==> src/rtl/serial_add_ctrl_pkg.sv <==
// Shared types and helpers for the bit-serial adder controller.
package serial_add_ctrl_pkg;

    // Controller states; the unused encoding 2'd3 recovers to IDLE.
    typedef enum logic [1:0] {
        IDLE = 2'd0,
        RUN  = 2'd1,
        DONE = 2'd2
    } state_t;

    // Bit-counter width: clog2 of the operand width, never less than 1 bit.
    function automatic int cnt_width(input int w);
        return (w > 1) ? $clog2(w) : 1;
    endfunction

endpackage

==> src/rtl/serial_add_ctrl_full_adder.sv <==
// Existing single-bit full adder shared by the serial controller.
module full_adder (
    input  logic A,
    input  logic B,
    input  logic cin,
    output logic Y,
    output logic cout
);

    // Sum and carry of one bit position.
    always_comb begin
        Y    = A ^ B ^ cin;
        cout = (A & B) | (cin & (A ^ B));
    end

endmodule

==> src/rtl/serial_add_ctrl.sv <==
// Bit-serial adder: one full_adder sequenced over WIDTH clocks, LSB first.
module serial_add_ctrl
    import serial_add_ctrl_pkg::*;
#(
    parameter int WIDTH = 4
) (
    input  logic             clk,
    input  logic             rst_n,
    input  logic             start,
    input  logic [WIDTH-1:0] a,
    input  logic [WIDTH-1:0] b,
    input  logic             cin,
    output logic [WIDTH-1:0] sum,
    output logic             cout,
    output logic             busy,
    output logic             done
);

    localparam int CW = cnt_width(WIDTH);

    state_t           state;
    state_t           state_nx;
    logic [WIDTH-1:0] opa;
    logic [WIDTH-1:0] opb;
    logic [WIDTH-1:0] res;
    logic [WIDTH-1:0] res_nx;
    logic [WIDTH-1:0] ybit;
    logic [CW-1:0]    cnt;
    logic             carry;
    logic             fa_y;
    logic             fa_cout;
    logic             last;

    full_adder u_fa (
        .A    (opa[0]),
        .B    (opb[0]),
        .cin  (carry),
        .Y    (fa_y),
        .cout (fa_cout)
    );

    assign last = (cnt == CW'(WIDTH - 1));

    // Result shift register after this bit: new bit enters at the MSB end.
    // Built with a one-hot mask so WIDTH=1 needs no zero-width slice.
    always_comb begin
        ybit            = '0;
        ybit[WIDTH-1]   = fa_y;
        res_nx          = (res >> 1) | ybit;
    end

    // State register.
    always_ff @(posedge clk or negedge rst_n) begin
        if (!rst_n) state <= IDLE;
        else        state <= state_nx;
    end

    // Next-state and status decode.
    always_comb begin
        state_nx = state;
        busy     = 1'b0;
        done     = 1'b0;
        case (state)
            IDLE: begin
                if (start) state_nx = RUN;
            end
            RUN: begin
                busy = 1'b1;
                if (last) state_nx = DONE;
            end
            DONE: begin
                busy     = 1'b1;
                done     = 1'b1;
                state_nx = IDLE;
            end
            default: state_nx = IDLE;
        endcase
    end

    // Operand load, per-bit shift/carry update and result capture.
    always_ff @(posedge clk or negedge rst_n) begin
        if (!rst_n) begin
            opa   <= '0;
            opb   <= '0;
            res   <= '0;
            cnt   <= '0;
            carry <= 1'b0;
            sum   <= '0;
            cout  <= 1'b0;
        end else begin
            case (state)
                IDLE: begin
                    if (start) begin
                        opa   <= a;
                        opb   <= b;
                        carry <= cin;
                        cnt   <= '0;
                        res   <= '0;
                    end
                end
                RUN: begin
                    opa   <= opa >> 1;
                    opb   <= opb >> 1;
                    carry <= fa_cout;
                    res   <= res_nx;
                    cnt   <= cnt + CW'(1);
                    if (last) begin
                        sum  <= res_nx;
                        cout <= fa_cout;
                    end
                end
                default: ;
            endcase
        end
    end

endmodule

==> config.mk <==
export PLATFORM = asap7
export DESIGN_NAME = serial_add_ctrl
export DESIGN_NICKNAME = d
export VERILOG_FILES = /design/src/rtl/serial_add_ctrl_pkg.sv /design/src/rtl/serial_add_ctrl_full_adder.sv /design/src/rtl/serial_add_ctrl.sv
export SDC_FILE = /design/constraint.sdc
export NUM_CORES = 1
export LEC_CHECK = 0
export ABC_AREA = 0
export ABC_CLOCK_PERIOD_IN_PS = 193
export BUFFER_PORTS_ARGS = -buffer_cell BUFx2_ASAP7_75t_R
export CORE_ASPECT_RATIO = 0.7
export CORE_MARGIN = 0.5
export CORE_UTILIZATION = 35
export CORNER = TC
export CTS_BUF_LIST = BUFx8_ASAP7_75t_R BUFx16f_ASAP7_75t_R
export CTS_CLUSTER_SIZE = 8
export DETAILED_ROUTE_END_ITERATION = 7
export GPL_TIMING_DRIVEN = 0
export MAX_ROUTING_LAYER = M5
export SLEW_MARGIN = 40
export SYNTH_ARGS = -nofsm -noshare
export SYNTH_HDL_FRONTEND = slang
export SYNTH_SLANG_ARGS = --single-unit
==> constraint.sdc <==
# times in ps, capacitances in fF
create_clock -name clk -period 193 [get_ports clk]
set_input_delay 9.65 -clock clk [delete_from_list [all_inputs] [get_ports clk]]
set_output_delay 9.65 -clock clk [all_outputs]
set_load 0.5 [all_outputs]
==> summary.md, run 1 <==
| Metric | Value |
|---|---|
| Outcome | `finished, violations left` |
| CTS tree | `done` |
| Crit path setup slack, layout | `-16.1 ps` |
| Max Fclk | `4780 MHz` |
| Synth area leaders | `DFFASRHQNx1 51%, AND4x1 7.8%, AOI221x1 6.5%` |
| Layout net count | `174` |
| P_int | `481 uW` |
| Final Skew | `2.16 ps` |
| Layout area overhead | `38.1%` |
| Post-synth top area share | `50.9%` |
| Clock Latency Late Sink | `about 45 ps` |
| Core Footprint | `42.9 sq um` |
| Grt total ovfl | `0` |
| Clk buf depth | `2` |
| Min-delay src | `a[0]` |
| Clk slew on worst S/H paths | `16 ps` |
| Pre-CTS setup slack | `-25.1 ps` |
| Final WL | `274 um` |
| Maximum vdd drop | `0.0102 V` |
| Post-synth top cells | `21 x DFFASRHQNx1, 21 x INVx1, 12 x AND4x1` |
| Setup TNS | `-51.2 ps` |
| Clock root buffer | `BUFx8` |
| RSZ-0062 raised after global routing | `yes` |
| Largest net degree at the start of global routing | `22` |
| Net Sw Frac | `35.8%` |
| Yosys warns | `1` |
| Sw Pwr | `~270 uW` |
| Startpoint class of the critical path | `flop` |
| Fin crit share | `108%` |
| Reg power frac | `34.9%` |
| Synth Flop Type | `DFFASRHQNx1` |
| Post-route antenna net violation count | `0` |
| Ports | `19` |
| Clock H-tree levels | `1` |
| Sink Count | `21` |
| DRC violations left | `0` |
| Final Critical Period | `between 200 and 250 ps` |
| GP Congestion | `0.575` |
| CTS Buf Count | `3` |
| Die Y | `6.59 um` |
| Max-slew headroom | `72.2%` |
| Synth cell types | `24` |
| Starting Density | `around 36%` |
| #FFs+latches synth | `21` |
| LEAKAGE | `between 0.015 and 0.02 uW` |
| Total track usage | `roughly 8.4%` |
| Failing checks | `setup timing` |
| Synthesized instance count | `102` |
| Kind of critical path | `flop to primary output` |
| MaxCap Viol Count | `0` |
| Cell Pwr Density | `34700 mW/mm^2` |
| Global-route wire length before repair | `471 um` |
| Arr. time, crit path | `around 200 ps` |
| Post-detail-place hpwl | `203 um` |
| Sequential cell area fraction in the yosys report | `about half` |
| Rows | `20` |
| Final hold vios | `0` |
| Final hold slack | `between 4 and 5 ps` |
| CP Capture Type | `primary output` |
| Via density per instance | `5.65` |
| Worst-path fanout max | `3` |
| Port Buffers | `18` |
| Dominant cell type by area after synthesis | `DFFASRHQNx1` |
| Initial DRC count | `7` |
| Final-report max-slew violation count | `0` |
| FFs w/ async S/R, synth | `100%` |
| Die X | `8.99 um` |
| Logic pwr share | `between 50% and 60%` |
| HP Class | `input pin to flop` |
| Fraction of layout cells with a size suffix above 1 | `approximately 37%` |
| Drt first pass iters | `2` |
| Slew @ Worst Pin | `89.1 ps` |
| Final setup violation count | `10` |
| Reg-to-Reg Start | `state[1]$_DFFE_PN0P_` |
| Vias | `1129` |
| Worst Setup SP | `state[0]$_DFFE_PN0P_` |
| Avg Cell Area, Syn | `0.153 sq um` |
| Clock Power Share | `between 10% and 20%` |
| Vias in the first global route | `roughly 1.1k` |
| Area of the mapped netlist | `15.6 sq um` |
| Drt wl/cell | `1.37 um` |
| Antenna Cells | `0` |
| Total die area | `59.2 sq um` |
| Req. time, crit path | `approximately 180 ps` |
[worst paths after layout]
kind	end	slack [ps]	depth (start not counted)
setup / recovery	busy	-16	4
max in group asynchronous	opb[3]$_DFFE_PN0P_	165	3
setup reg to reg	sum[3]$_DFFE_PN0P_	-6	6
hold / removal	opa[0]$_DFFE_PN0P_	5	3
min in group asynchronous	sum[1]$_DFFE_PN0P_	6	3
hold reg to reg	res[1]$_DFFE_PN0P_	57	1
[logic make-up after synthesis]
kind of cell / after synthesis / share of synthesized area (%)
buffers and inverters: 28 / 9.79
AND/OR/NAND/NOR: 26 / 15.7
AO/OA/AOI/OAI: 25 / 22.0
flip-flops: 21 / 50.9
adder cells (fa/ha/maj): 1 / 1.31
other: 1 / 0.280
[critical path: stages, from the launching register on]
cell and delay (ps):
DFFASRHQNx1 72, BUFx6f 27, AND2x4 17, OR2x2 21
BUFx3 16
[metal layers]
layer / wire, um / vias to the layer above / GRT usage, %
M2: 107 / 618 / 15.4
M5: 9 / 0 / 2.00
M4: 18 / 17 / 1.94
M3: 138 / 53 / 12.5
M7: 0 / - / -
M6: 0 / 0 / -
M1: - / 441 / -
[layout make-up]
class                           instances  area, sq um
Fill cell                             217         21.3
Sequential cell                        21         7.96
Multi-Input combinational cell         52         6.21
Clock inverter                          1       0.0583
Buffer                                  6        0.802
Timing Repair Buffer                   34         2.87
Clock buffer                            3        0.525
Tap cell                               40         1.17
Inverter                               22         1.06
Tie cell                               21        0.919
[stage by stage]
| stage | instances | area (sq um) | total power [uW] | util [%] |
|---|---|---|---|---|
| floorplan | 122 | 16.5 | 500 | - |
| global placement | 180 | 19.0 | 556 | 44.3 |
| detailed placement | 180 | 19.0 | 560 | 44.3 |
| CTS | 196 | 21.0 | 728 | 49.0 |
| global route | 200 | 21.6 | 778 | 50.3 |
| finish | 200 | 21.6 | 750 | 50.3 |
[registers in the layout, summed over array words and instances (netlist names)]
register,cells
opa,4
state,2
sum,4
res,3
cnt,2
carry,1
cout,1
opb,4
[cells in the final DEF (no fill, tap or decap), types with 2 or more instances in the layout]
master / count
OAI22x1: 3
AOI221x1: 5
AND4x1: 12
OR2x2: 2
INVx3: 2
NOR2x1: 3
INVx2: 4
OA21x2: 4
BUFx8: 3
BUFx6f: 5
TIEHIx1: 21
DFFASRHQNx1: 21
AND3x1: 5
AO21x1: 4
INVx1: 17
AOI21x1: 5
AND2x4: 2
BUFx2: 20
BUFx3: 14
[what timing repair did]
action | in CTS | in global routing
pin swaps | 5 | 3
resized for setup | 13 | 5
setup endpoints to repair | 10 | 14
setup buffers | 10 | 4
endpoints found under the hold margin | 21 | 0
hold buffers | 2 | 0
[power by group through the flow]
stage / combinational [uW] / clock (uW) / sequential, uW
floorplan: 239 / 0 / 261
global placement: 290 / 0 / 265
detailed placement: 292 / 0 / 267
CTS: 370 / 97.2 / 261
global route: 411 / 101 / 266
finish: 393 / 95.5 / 261
Note: power is estimated with default switching activity, not from simulation.
==> run 2, diff against run 1 <==
MAX_ROUTING_LAYER = default   (was M5)
PLACE_DENSITY_LB_ADDON = 0.1   (was default)
==> summary.md, run 2 (synthesis gave the netlist of run 1 again) <==
| Metric | Value |
|---|---|
| Outcome | `finished, violations left` |
| Failing checks | `setup timing` |
| Total die area | `59.2 sq um` |
| Fin crit share | `111%` |
| Crit path max-delay cell type | `DFFASRHQNx1` |
| Final WL | `303 um` |
| Sink Count | `21` |
| MaxCap Viol Count | `0` |
| Initial DRC count | `23` |
| Req. time, crit path | `183 ps` |
| Die X | `8.99 um` |
| Final Skew | `1.49 ps` |
| Clock Power Share | `12.5%` |
| Antenna Cells | `0` |
| Die Y | `6.59 um` |
| Clk slew on worst S/H paths | `around 16 ps` |
| DRC violations left | `0` |
| Sequential cell area | `7.96 sq um` |
| Vias | `1151` |
| Layout area overhead | `39.4%` |
| CP Capture Type | `primary output` |
| Worst-path fanout max | `4` |
| Starting Density | `36.5%` |
| Via density per instance | `5.78` |
| GP Congestion | `between 0.5 and 0.6` |
| Cell Pwr Density | `roughly 35000 mW/mm^2` |
| Post-detail-place hpwl | `about 210 um` |
| Design area | `around 22 sq um` |
| Clock root buffer | `BUFx8` |
| Max Fclk | `4660 MHz` |
| Kind of critical path | `flop to primary output` |
| Ports | `19` |
| Final setup violation count | `14` |
| Setup TNS | `-130 ps` |
| RSZ-0062 raised after global routing | `yes` |
| Top flop regs | `opa (4), opb (4), sum (4)` |
| Clk buf depth | `2` |
| Fillcell total | `245` |
| HP Class | `input pin to flop` |
| Cell Chain, Critical Path | `BUFx6f, AND2x4, OR2x2, BUFx3` |
| Net Sw Frac | `36.0%` |
| Grt total ovfl | `0` |
| Max-slew headroom | `71.2%` |
| Total track usage | `7.06%` |
| CTS Buf Count | `3` |
| Rows | `20` |
| LEAKAGE | `between 0.015 and 0.02 uW` |
| Startpoint class of the critical path | `flop` |
| Layout net count | `around 170` |
| CTS tree | `done` |
| Multi-input gate area | `6.33 sq um` |
| Reg power frac | `34.6%` |
| P_int | `488 uW` |
| Clock Latency Late Sink | `45 ps` |
| Post-route antenna net violation count | `0` |
| Total Power | `762 uW` |
| Fraction of layout cells with a size suffix above 1 | `35.2%` |
| Slew @ Worst Pin | `92.2 ps` |
| Area after DPL | `19.0 sq um` |
| Arr. time, crit path | `205 ps` |
| Sw Pwr | `274 uW` |
| Core Footprint | `42.9 sq um` |
| Final Core Density | `approximately half` |
| Clock H-tree levels | `1` |
| Drt wl/cell | `1.52 um` |
| Logic pwr share | `52.9%` |
| Maximum vdd drop | `0.00901 V` |
| Global-route wire length before repair | `between 400 and 500 um` |
| Port Buffers | `18` |
| Most frequent cells in the layout | `21 x DFFASRHQNx1, 21 x TIEHIx1, 19 x BUFx2` |
| Drt first pass iters | `3` |
| Final hold vios | `0` |
| Largest stage delay on the critical path | `around 75 ps` |
| Vias in the first global route | `1027` |
| Largest net degree at the start of global routing | `22` |
| Crit path setup slack, layout | `-21.7 ps` |
| Final-report max-slew violation count | `0` |
| Final Critical Period | `around 210 ps` |
run 2: final timing paths:
kind / cells past startpoint / from / end / slack [ps]
min in group asynchronous: 3 / rst_n / sum[0]$_DFFE_PN0P_ / 6
setup reg to reg: 5 / state[0]$_DFFE_PN0P_ / state[0]$_DFFE_PN0P_ / -14
setup / recovery: 4 / state[0]$_DFFE_PN0P_ / busy / -22
hold / removal: 3 / a[0] / opa[0]$_DFFE_PN0P_ / 5
hold reg to reg: 1 / res[1]$_DFFE_PN0P_ / res[1]$_DFFE_PN0P_ / 57
max in group asynchronous: 3 / rst_n / sum[3]$_DFFE_PN0P_ / 164
run 2: power groups by stage:
stage               registers, uW  clock network, uW  logic, uW
finish                        264               95.4        403
global route                  268                101        424
CTS                           266               97.5        384
detailed placement            267                  0        295
global placement              266                  0        292
floorplan                     261                  0        239
run 2: what timing repair did:
action / 4_1_cts / 5_1_grt
hold endpoints to repair: 21 / 0
cloned: 1 / 0
setup buffers: 8 / 4
hold buffers: 2 / 0
endpoints found under the setup margin: 8 / 18
pin swaps: 6 / 2
gates resized for setup: 15 / 3
run 2: layout make-up:
class,instances,share of cell area (%)
buffer,6,3.95
clock buffer,3,2.41
clock inverter,1,0.268
inverter,22,4.69
multi-input combinational,53,29.0
sequential,21,36.5
tap,40,5.35
tie,21,4.22
timing repair buffer,32,13.5
run 2: worst max-delay path, delay by kind of cell (launching register included):
kind,cells,cell delay [ps]
flops,1,75
buf+inv,2,45
simple gates,2,39
run 2: through the flow:
| step | cells | hold slack (ps) | setup WS (ps) |
|---|---|---|---|
| detailed placement | 180 | 27.1 | -24.3 |
| CTS | 195 | 4.04 | -20.7 |
| global route | 199 | 3.87 | -26.5 |
| finish | 199 | 4.56 | -21.7 |
| floorplan | 122 | -11.5 | -5.43 |
| global placement | 180 | 26.3 | -24.1 |
run 2: routing by layer:
metal / vias to the layer above / wire [um] / global-route usage, %
M1: 441 / - / -
M3: 55 / 141 / 12.6
M6: 0 / 0 / 0
M5: 0 / 6 / 1.69
M2: 640 / 134 / 18.2
M7: - / 0 / 0
M4: 15 / 21 / 2.44
